**src/rtl/contador_preset.sv**
```systemverilog
// Two-digit BCD countdown timer: loads a unit/tens preset and counts down to 00
// once every DIV clock cycles. Define CONTADOR_PAUSA_EN to add the pausa input.
module contador_preset #(
  parameter int DIV = 50_000_000
) (
  input  logic       clk,
  input  logic       rst_n,
  input  logic [3:0] unid_preset,
  input  logic [1:0] dez_preset,
  input  logic       carregar,
`ifdef CONTADOR_PAUSA_EN
  input  logic       pausa,
`endif
  output logic [3:0] unid,
  output logic [1:0] dez,
  output logic       ocupado,
  output logic       zero,
  output logic       fim
);

  localparam int PW = (DIV > 2) ? $clog2(DIV) : 1;

  typedef enum logic [1:0] {OCIOSO, CONTANDO, FIM} estado_t;

  estado_t       estado, prox_estado;
  logic [PW-1:0] presc;
  logic [3:0]    unid_carga, unid_dec;
  logic [1:0]    dez_dec;
  logic          carga_zero, chega_zero, corre, tick;

`ifdef CONTADOR_PAUSA_EN
  assign corre = ~pausa;
`else
  assign corre = 1'b1;
`endif

  // NOTE: every signal driven in always_comb gets a default first, so no path can infer a latch.
  always_comb begin
    unid_carga = (unid_preset > 4'd9) ? 4'd9 : unid_preset;
    carga_zero = (unid_carga == 4'd0) && (dez_preset == 2'd0);
    tick       = (estado == CONTANDO) && corre && (presc == PW'(DIV - 1));
    unid_dec   = unid - 4'd1;
    dez_dec    = dez;
    if (unid == 4'd0) begin
      unid_dec = 4'd9;
      dez_dec  = dez - 2'd1;
    end
    chega_zero = (unid_dec == 4'd0) && (dez_dec == 2'd0);
  end

  // NOTE: sequential state uses non-blocking assignments so every register samples pre-edge values.
  always_ff @(posedge clk or negedge rst_n) begin
    if (!rst_n) estado <= OCIOSO;
    else        estado <= prox_estado;
  end

  // A load overrides everything, including a tick landing in the same cycle.
  always_comb begin
    prox_estado = estado;
    if (carregar) begin
      prox_estado = carga_zero ? FIM : CONTANDO;
    end else begin
      case (estado)
        CONTANDO: if (tick && chega_zero) prox_estado = FIM;
        default:  prox_estado = estado;
      endcase
    end
  end

  always_ff @(posedge clk or negedge rst_n) begin
    if (!rst_n) begin
      unid  <= 4'd0;
      dez   <= 2'd0;
      presc <= '0;
      fim   <= 1'b0;
    end else begin
      fim <= 1'b0;
      if (carregar) begin
        unid  <= unid_carga;
        dez   <= dez_preset;
        presc <= '0;
        fim   <= carga_zero;
      end else if (estado == CONTANDO && corre) begin
        presc <= tick ? '0 : presc + 1'b1;
        if (tick) begin
          unid <= unid_dec;
          dez  <= dez_dec;
          fim  <= chega_zero;
        end
      end
    end
  end

  always_comb begin
    ocupado = (estado == CONTANDO);
    zero    = (estado == FIM);
  end

endmodule
```
**config.mk**
```make
export PLATFORM = asap7
export DESIGN_NAME = contador_preset
export DESIGN_NICKNAME = d
export VERILOG_FILES = /design/src/rtl/contador_preset.sv
export SDC_FILE = /design/constraint.sdc
export NUM_CORES = 1
export LEC_CHECK = 0
export ABC_CLOCK_PERIOD_IN_PS = 400
export BUFFER_PORTS_ARGS = -buffer_cell BUFx3_ASAP7_75t_R
export CORE_MARGIN = 2
export CORE_UTILIZATION = 25
export CORNER = TC
export DETAILED_ROUTE_END_ITERATION = 8
export PLACE_DENSITY = 0.39
export SYNTH_ARGS = -nofsm -noshare
export SYNTH_HDL_FRONTEND = slang
export SYNTH_SLANG_ARGS = --single-unit
```
**constraint.sdc**
```tcl
# times in ps, capacitances in fF
create_clock -name clk -period 400 [get_ports clk]
set_clock_uncertainty 5 [all_clocks]
set_input_delay 80 -clock clk [delete_from_list [all_inputs] [get_ports clk]]
set_output_delay 80 -clock clk [all_outputs]
set_load 5 [all_outputs]
```
## Yosys cells after proc, flatten, opt, wreduce, memory -nomap -nowiden

Cells that the tools add are included.

- Bits of input ports: 9
- Logic and storage cells: 45
- Register bits: 35
- Output and inout port bits: 9

- Equal/unequal tests: 3
- Reduce and logical (&&, ||, !) cells: 14
- Add/sub/neg operators: 3
- Multiplexer cells: 19
- Order comparisons: 1

Operators by type and width:

| kind | count |
|---|---|
| two-way mux 26 bit | 3 |
| adder 26 x 1 -> 26 bit (second input constant) | 1 |
| == test 26 bit (second input constant) | 1 |
| two-way mux 4 bit | 5 |
| two-way mux 2 bit | 8 |
| logical NOT 4 bit | 3 |
| nonzero test 2 bit | 3 |
| greater-than comparator 4 bit (second input constant) | 1 |
| logical AND 1 bit | 4 |
| logical NOT 2 bit | 2 |
| AND reduction 2 bit | 2 |
| subtractor 4 x 1 -> 4 bit (second input constant) | 1 |
| two-way mux 1 bit | 3 |
| == test 2 x 1 -> 1 bit (second input constant) | 1 |
| == test 2 bit (second input constant) | 1 |
| subtractor 2 x 1 -> 2 bit (second input constant) | 1 |

## Logic depth before layout (Yosys ltp)

Gate-level depths: netlist (run 1).

- Depth in word-level cells: 8
- Mapped depth: 7
- Depth with buffers taken out: 5

## Least setup slack after synthesis (run 1)

Ideal clock, no wire load.

- Path type: register to register
- Start: register presc[13]
- End: register unid[2]
- Path slack: 91.9 ps
- Stages on the path, launching flop included: 7
- Arrival: 281.5 ps
- Required time: 373.4 ps
- Path buffers: 1
- Clock period less this slack: 308.1 ps
- Library setup time: 21.6 ps
- Cells stage by stage: DFFASRHQNx1 OR4x1 OR4x1 OR5x1 BUFx6f NAND2x1 AO32x1

- Longest elaborated chain between the ends: 4

Ends and longest elaborated chain:

| element | line | RTL |
|---|---|---|
| from (decl) | 26 | `logic [PW-1:0] presc;` |
| from (signal assigned) | 84 | `presc <= tick ? '0 : presc + 1'b1;` |
| == test 26 bit | 41 | `tick = (estado == CONTANDO) && corre && (presc == PW'(DIV - 1));` |
| logical AND 1 bit | 41 |  |
| nonzero test 2 bit (no source line) | n/a |  |
| AND reduction 2 bit (no source line) | n/a |  |
| to (signal assigned) | 79 | `unid <= unid_carga;` |
| to (signal assigned) | 86 | `unid <= unid_dec;` |
| to (decl) | 14 | `output logic [3:0] unid,` |

Every way passes these cells.
A chain may end at the register's enable or synchronous reset.

## Final worst setup path (run 1)

- Start: register estado[0]
- End: output port ocupado

- Longest elaborated chain between the ends: 1

Ends and longest elaborated chain:

| element | line | RTL |
|---|---|---|
| from (decl) | 25 | `estado_t estado, prox_estado;` |
| from (signal assigned) | 54 | `else estado <= prox_estado;` |
| == test 2 x 1 -> 1 bit | 95 | `ocupado = (estado == CONTANDO);` |
| to (decl) | 16 | `output logic ocupado,` |

Every way passes these cells.

==> results.yml, run 1 <==
grt:
  grt_use_total_pct: 3.805
  overflow: 0
  grt_pass1_vias: 2001
  grt_pass1_wl_um: 1098
  grt_max_degree: 36
floorplan:
  die_area_um2: 228.1
  io_pins: 18
  dieWidth_um: 15.10
  die_h_um: 15.10
  initial_utilization_pct: 25.91
  rows: 40
  core_area_um2: 119.0
final_layout:
  drive_above_1_share_pct: 24.72
  n_antenna_cell: 0
  fin_cells: 347
  fin_util_pct: 30.76
  fin_nets: 275
  area_growth_pct: 18.73
  design_area_um2: 36.60
  fillers: 602
clock_network:
  cts_tree: "built"
  cts_buffer_depth: 2
  htreeDepth: 2
  clkSinkCount: 35
  cts_hold_buf: 0
  cts-root-buf: "BUFx4"
  cts_setup_buffers: 0
  clk_latency_ps: 56
  cts_buffers: 5
  path_clk_slew_ps: 22
  cts-resized-gates: 0
yosys:
  synthesis.area_um2: 30.82
  avgSynthCellArea_um2: 0.1447
  yosysSeqAreaShare_pct: 43.05
  async_flop_share_pct: 100.0
  synth.most_common_cell: "DFFASRHQNx1"
  synth_commonest_cells: "35 x DFFASRHQNx1, 23 x INVx1, 20 x OR3x1"
  ys_ff_latch: 35
  yosys.area.top_type: "DFFASRHQNx1"
  synth_ff_type: "DFFASRHQNx1"
  synth_area_leaders: "DFFASRHQNx1 43%, OR4x1 6.0%, OR3x1 5.7%"
  ys_types: 33
  ys.warnings.count: 1
  syn_inst: 213
  synth_top_cell_area_share_pct: 43.05
routing:
  first_pass_iters: 2
  wl_m3_um: 339
  drtIter0Drc: 43
  via_per_inst: 6.389
  m2_length_um: 327
  wirelength_um: 718
  wl_m4_um: 31
  dr.max_layer_used: "M5"
  vias: 2217
  drc: 0
  wl_per_cell_um: 2.069
  ant_nets: 0
timing:
  fmax_mhz: 2691
  fin_tns_setup_ps: 0
  fin_crit_sh_pct: 92.91
  rsz0062_at_grt: "no"
  finalSetupViolCount: 0
  hold_violations: 0
  slew_headroom_pct: 64.27
  worst_slew_pin_slew_ps: 114.3
  finalMaxSlewViolations: 0
  finalCriticalPeriod_ps: 371.6
power_and_ir_drop:
  powerDensity_nw_per_um2: 4759
  p_leak_uw: 0.02364
  p_total_uw: 174.2
  ir_drop_mv: 2.141
worst_setup_path:
  cp-end-kind: "output port"
  required_ps: 315
  critPathLaunchType: "flop"
  cp_max_fo: 9
  critical_path_class: "flop to output port"
  worst_ep_arrival_time_ps: 287
placed_design:
  place_area_um2: 35.74
  hpwl_um: 533.9
  placed_cells: 339
  port_buffers: 17
  gp_congestion: 0.5345
flow_run:
  max_cap_violations: 0
min_path:
  hold_path.class: "primary input to async pin"
outcome:
  status: "finished, final reports clean"
## worst max-delay path: stages (launching register included)
cell	delay (ps)
DFFASRHQNx1	82
INVx1	22
NAND2x1	47
INVx1	41
BUFx3	36
## path summary, 6_finish.rpt
path | to | from | slack (ps) | cells past startpoint
max reg2reg | estado[1]$_DFFE_PN0P_ | presc[13]$_DFFE_PN0P_ | 46 | 5
max in group asynchronous | presc[9]$_DFFE_PN0P_ | rst_n | 331 | 1
min in group clk | presc[11]$_DFFE_PN0P_ | carregar | 42 | 2
min reg2reg | presc[6]$_DFFE_PN0P_ | presc[6]$_DFFE_PN0P_ | 55 | 1
max | ocupado | estado[0]$_DFFE_PN0P_ | 28 | 4
min | unid[3]$_DFFE_PN0P_ | rst_n | 28 | 1
## cell type report
type / count / area [µm²] / share of cell area (%)
clock buffer: 8 / 0.8602 / 2.351
inverter: 23 / 1.006 / 2.749
sequential: 35 / 13.27 / 36.25
tap: 80 / 2.333 / 6.375
tie: 35 / 1.531 / 4.183
multi-input combinational: 148 / 15.97 / 43.63
timing repair buffer: 18 / 1.633 / 4.462
## power by group
part,internal (µW),total (µW),switching [µW]
Clock,37.9,72.6,34.7
Sequential,65.7,68.8,3.12
Combinational,11.6,32.8,21.2
Total,115,174,59.0
## flip-flops by register name (all words and copies together), names as in the netlist
register / flops
presc: 26
unid: 4
dez: 2
estado: 2
fim: 1
## metal layers
| metal | vias up | track usage, % |
|---|---|---|
| M1 | 830 | - |
| M2 | 1277 | 9.151 |
| M3 | 86 | 7.154 |
| M4 | 24 | 0.9954 |
| M5 | 0 | 1.228 |
| M6 | 0 | 0 |
| M7 | - | 0 |
## cells in the final DEF (no fill, tap or decap), types with 2 or more instances in the layout
cell type	count
OAI21x1	9
AOI211x1	2
AND4x1	3
AO32x1	2
BUFx4	5
AND2x2	12
NOR3x1	3
BUFx3	17
OR5x1	8
OR3x1	20
AND3x1	13
NOR2x1	5
AO21x1	4
OA21x2	7
DFFASRHQNx1	35
OR2x2	6
BUFx2	2
OR4x1	18
XNOR2x2	5
INVx1	23
AO31x2	2
TIEHIx1	35
OA211x2	3
NAND2x1	14
XNOR2x1	2
XOR2x2	3
## kinds of logic after synthesis
| family | count (synthesis) | share of synthesized area (%) |
|---|---|---|
| xor+xnor | 10 | 5.298 |
| flops | 35 | 43.05 |
| other cells | 1 | 0.1419 |
| simple gates | 103 | 31.93 |
| compound gates | 35 | 14.57 |
| buf+inv | 29 | 5.014 |
## per-stage QoR
stage | setup slack (ps) | hold slack, ps
6_report | 28.38 | 27.55
5_1_grt | 11.74 | 29.37
4_1_cts | 23.80 | 29.52
3_5_place_dp | 45.42 | 56.81
3_3_place_gp | 52.97 | 56.90
2_1_floorplan | 91.86 | 53.46
No activity file was read; power rests on OpenSTA's default activity.
==> run 2, diff against run 1 <==
BUFFER_PORTS_ARGS = not set   (was -buffer_cell BUFx3_ASAP7_75t_R)
CAP_MARGIN = 40   (was not set)
CORE_UTILIZATION = 50   (was 25)
DONT_BUFFER_PORTS = 1   (was not set)
PLACE_DENSITY = 0.65   (was 0.39)
==> run 2 against run 1 <==
  * Flip-flop and latch count is the same
  * Utilization grew 27 points
  * Global-route usage grew 1.6 points
  * Sequential power is essentially flat
  * Final area shrank 6.9%
  * Critical path depth grew 1
==> results.yml, run 2 (synthesis results as in run 1) <==
worst_setup_path:
  worst_ep_arrival_time_ps: 387
  ff2ff_setup_slack_ps: 44
  required_ps: 432
  worst_path_most_repeated_cell: "OR4x1"
  critical_path_class: "flop to flop"
  cp_max_fo: 11
  r2r_end: "unid[2]$_DFFE_PN0P_"
  critPathLaunchType: "flop"
  worstReg2RegStart: "presc[13]$_DFFE_PN0P_"
  cp-end-kind: "flop"
  max_stage_delay_ps: 89
  cp_top_family: "simple AND/OR/NAND/NOR gates"
  reg2reg_depth: 5
  cp.buffers_inverters: 0
  path_cells: "OR4x1 -> OR4x1 -> OR5x1 -> NAND2x1 -> AO32x1"
  slowest_stage: "OR5x1"
routing:
  m2_length_um: 223
  vias: 2166
  drtIter0Drc: 70
  via_per_inst: 7.078
  dr.max_layer_used: "M5"
  drc: 0
  wl_m3_um: 288
  ant_nets: 0
  wirelength_um: 600
  first_pass_iters: 3
  wl_per_cell_um: 1.961
  wl_m4_um: 64
grt:
  grt_pass1_vias: 1879
  grt_use_total_pct: 5.361
  overflow: 0
  grt_max_degree: 36
  grt_pass1_wl_um: 950
timing:
  finalSetupViolCount: 0
  worst_slew_pin_slew_ps: 151.1
  finalCriticalPeriod_ps: 355.9
  finalMaxSlewViolations: 0
  hold_violations: 0
  slew_headroom_pct: 52.77
  fmax_mhz: 2810
  fin_crit_sh_pct: 88.97
  fin_tns_setup_ps: 0
  rsz0062_at_grt: "no"
  holdWs_ps: 11.90
  worst_slack_ps: 44.11
final_layout:
  reg_top3: "presc: 26 flops, unid: 4 flops"
  fin_cells: 306
  final_cell_mix: "35 x DFFASRHQNx1, 35 x TIEHIx1, 23 x INVx1"
  drive_above_1_share_pct: 19.60
  n_antenna_cell: 0
  fin_nets: 259
  area_growth_pct: 10.55
  fin_util_pct: 57.96
  largest-register: "presc"
  largest_reg_flops: 26
min_path:
  min_path_cells: 1
  worstHoldStart: "carregar"
  hold_path.class: "primary input to flop"
  hold_end: "presc[11]$_DFFE_PN0P_"
flow_run:
  max_cap_violations: 0
placed_design:
  hpwl_um: 433
  gp_congestion: 0.5899
  port_buffers: 0
  dpl_worst_slack_ps: 50.42
  placed_cells: 298
floorplan:
  initial_utilization_pct: 52.43
  dieWidth_um: 11.85
  rows: 28
  die_area_um2: 140.4
  core_area_um2: 58.79
  die_h_um: 11.85
  io_pins: 18
clock_network:
  clk_latency_ps: 53
  cts_tree: "built"
  cts-root-buf: "BUFx2"
  htreeDepth: 2
  cts_buffer_depth: 2
  path_clk_slew_ps: 31
  cts_buffers: 5
  cts_setup_buffers: 0
  clkSinkCount: 35
power_and_ir_drop:
  ir_drop_mv: 1.119
  p_leak_uw: 0.02112
  powerDensity_nw_per_um2: 4257
outcome:
  status: "finished, final reports clean"
[run 2: how the worst max path moves through the flow]
| stage | from | end | slack, ps | depth (start not counted) |
|---|---|---|---|---|
| final | presc[13]$_DFFE_PN0P_ | unid[2]$_DFFE_PN0P_ | 44 | 5 |
| after global routing | presc[12]$_DFFE_PN0P_ | unid[2]$_DFFE_PN0P_ | 34 | 5 |
| after CTS | presc[12]$_DFFE_PN0P_ | fim$_DFF_PN0_ | 46 | 5 |
| after detailed placement | presc[13]$_DFFE_PN0P_ | unid[2]$_DFFE_PN0P_ | 50 | 5 |
| after global placement | presc[13]$_DFFE_PN0P_ | unid[2]$_DFFE_PN0P_ | 53 | 5 |
| after floorplan | presc[13]$_DFFE_PN0P_ | unid[2]$_DFFE_PN0P_ | 92 | 6 |
[run 2: layout make-up]
| class | count | area, µm² |
|---|---|---|
| clock inverters | 1 | 0.07290 |
| fillers | 322 | 24.71 |
| repair buffers | 2 | 0.1604 |
| well taps | 56 | 1.633 |
| tie cells | 35 | 1.531 |
| multi-input cells | 148 | 15.97 |
| flip-flops and latches | 35 | 13.27 |
| clock buffers | 6 | 0.4374 |
| inverters | 23 | 1.006 |
[run 2: what timing repair did]
item,in CTS,in global routing
hold buffers,1,0
endpoints found under the hold margin,35,0
resized for setup,0,0
[run 2: per-stage QoR]
stage          cell area, µm²  total power, µW
3_5_place_dp            33.49            95.04
3_3_place_gp            33.49            94.97
6_report                34.07            145.0
2_1_floorplan           32.31            92.77
5_1_grt                 34.07            151.2
4_1_cts                 34.07            146.6
[run 2: power breakdown]
part	internal [µW]	switching, µW
sequential	65.4	3.10
clock	16.2	33.9
combinational	7.35	19.0
total	89.0	56.0
[run 2: metal layers]
layer | global-route usage (%) | up-vias
M7 | 0 | -
M6 | 0 | 0
M5 | 1.751 | 0
M4 | 1.791 | 20
M3 | 10.25 | 164
M2 | 12.41 | 1185
M1 | - | 797
==> run 3, diff against run 2 <==
--- a/config.mk
+++ b/config.mk
@@ -14,2 +14,3 @@
 export DONT_BUFFER_PORTS = 1
+export HOLD_SLACK_MARGIN = 5.0
 export PLACE_DENSITY = 0.65
==> constraint.sdc (replaced) <==
# times in ps, capacitances in fF
create_clock -name clk -period 400 [get_ports clk]
set_clock_uncertainty 5 [all_clocks]
set_input_delay 20 -clock clk [delete_from_list [all_inputs] [get_ports clk]]
set_output_delay 20 -clock clk [all_outputs]
set_load 5 [all_outputs]
==> run 3 against run 2 <==
  * Die area stayed put
  * Clock power about the same
  * Sequential share of layout area fell by 2.1 points
  * Total power grew 3.6%
  * Final area rose by 5.6%
  * Register-to-register slack is essentially flat
  * Global-route usage increased by 0.27 points
  * Flip-flop and latch count is the same
==> results.yml, run 3 (synthesis results as in run 1) <==
worst_setup_path:
  worst_ep_arrival_time_ps: 387
  critPathLaunchType: "flop"
  reg2reg_depth: 5
  required_ps: 432
  cp.buffers_inverters: 0
  cp_top_family: "simple AND/OR/NAND/NOR gates"
  setup.worst_path.end: "unid[2]$_DFFE_PN0P_"
  worst_path_most_repeated_cell: "OR4x1"
  slowest_stage: "OR5x1"
  max_stage_delay_ps: 90
  startpoint: "presc[12]$_DFFE_PN0P_"
  worstReg2RegStart: "presc[12]$_DFFE_PN0P_"
  cp_num_cells: 5
  critical_path_class: "flop to flop"
  cp-end-kind: "flop"
  cp_max_fo: 11
  ff2ff_setup_slack_ps: 45
  path_cells: "OR4x1 -> OR4x1 -> OR5x1 -> NAND2x1 -> AO32x1"
  r2r_end: "unid[2]$_DFFE_PN0P_"
min_path:
  hold_path.class: "primary input to flop"
  worstHoldStart: "dez_preset[1]"
placed_design:
  dpl_worst_slack_ps: 50.42
  hpwl_um: 433
  gp_congestion: 0.5899
  port_buffers: 0
routing:
  first_pass_iters: 4
  wl_m3_um: 312
  m2_length_um: 228
  wl_per_cell_um: 1.913
  dr.max_layer_used: "M5"
  wirelength_um: 635
  wl_m4_um: 66
  drtIter0Drc: 75
  ant_nets: 0
  drc: 0
  via_per_inst: 6.831
  vias: 2268
final_layout:
  multiInputGateArea_um2: 15.97
  largest-register: "presc"
  reg_top3: "presc: 26 flops, unid: 4 flops"
  drive_above_1_share_pct: 27.17
  n_antenna_cell: 0
  final_cell_mix: "35 x DFFASRHQNx1, 35 x TIEHIx1, 33 x BUFx2"
  fin_nets: 285
  largest_reg_flops: 26
  area_growth_pct: 16.70
  fillers: 329
  seqCellArea_um2: 13.27
timing:
  finalSetupViolCount: 0
  worst_slack_ps: 45.15
  fmax_mhz: 2818
  fin_tns_setup_ps: 0
  hold_violations: 0
  finalMaxSlewViolations: 0
  finalCriticalPeriod_ps: 354.9
  rsz0062_at_grt: "no"
  fin_crit_sh_pct: 88.71
  worst_slew_pin_slew_ps: 123.8
  slew_headroom_pct: 61.32
power_and_ir_drop:
  p_total_uw: 150.3
  p_leak_uw: 0.02315
  ir_drop_mv: 1.126
  powerDensity_nw_per_um2: 4179
flow_run:
  max_cap_violations: 0
clock_network:
  htreeDepth: 2
  cts_setup_buffers: 0
  cts-root-buf: "BUFx2"
  cts_hold_buf: 24
  clkSinkCount: 35
  cts_buffers: 5
  cts-resized-gates: 0
  clk_latency_ps: 53
  path_clk_slew_ps: 32
  cts_buffer_depth: 2
  cts_tree: "built"
floorplan:
  core_area_um2: 58.79
  die_area_um2: 140.4
  dieWidth_um: 11.85
  rows: 28
  io_pins: 18
  die_h_um: 11.85
  initial_utilization_pct: 52.43
outcome:
  status: "finished, final reports clean"
grt:
  grt_pass1_vias: 2010
  overflow: 0
  grt_max_degree: 29
  grt_use_total_pct: 5.629
  grt_pass1_wl_um: 1002
run 3: cell count changes in the layout (fill, tap and decap cells not counted), sizes merged:
cell / previous run / this run
BUF: 8 / 34
run 3: final cells by class:
| class | count | area share, % |
|---|---|---|
| flip-flops and latches | 35 | 36.89 |
| multi-input cells | 148 | 44.39 |
| clock inverters | 1 | 0.2027 |
| inverters | 23 | 2.797 |
| tie cells | 35 | 4.256 |
| clock buffers | 6 | 1.216 |
| well taps | 56 | 4.540 |
| repair buffers | 28 | 5.715 |
run 3: per-stage QoR:
step | utilization (%) | instances | hold WS [ps] | cell area (µm²)
finish | 61.19 | 332 | 8.487 | 35.97
global route | 61.19 | 332 | 6.374 | 35.97
CTS | 60.81 | 329 | 5.145 | 35.75
detailed placement | 56.97 | 298 | -5.136 | 33.49
global placement | 56.97 | 298 | -5.065 | 33.49
floorplan | - | 247 | -6.163 | 32.31
run 3: where the power goes:
part           switching, µW  total, µW  internal (µW)
registers               3.14       68.6           65.4
logic                   21.1       31.7           10.6
clock network           33.9       50.1           16.2
total                   58.1        150           92.2
run 3: how the worst min path moves through the flow:
stage                             to  slack (ps)  cells after the start
2_1_floorplan     dez[0]$_DFFE_PN0P_          -6                      0
3_3_place_gp   presc[15]$_DFFE_PN0P_          -5                      0
3_5_place_dp   presc[15]$_DFFE_PN0P_          -5                      0
4_1_cts           dez[1]$_DFFE_PN0P_           5                      4
5_1_grt        estado[0]$_DFFE_PN0P_           6                      4
6_report       estado[0]$_DFFE_PN0P_           8                      4
run 3: metal layers:
layer  vias up  track usage (%)
M1         850                -
M2        1238            12.57
M3         156            11.08
M4          24            1.791
M5           0            2.018
M6           0                0
M7           -                0
run 3: worst reg2reg max path, delay by kind of cell, from the launching register on:
kind	cells	stage delay (ps)
AO/OA/AOI/OAI	1	29
AND/OR/NAND/NOR	4	226
flip-flops	1	81
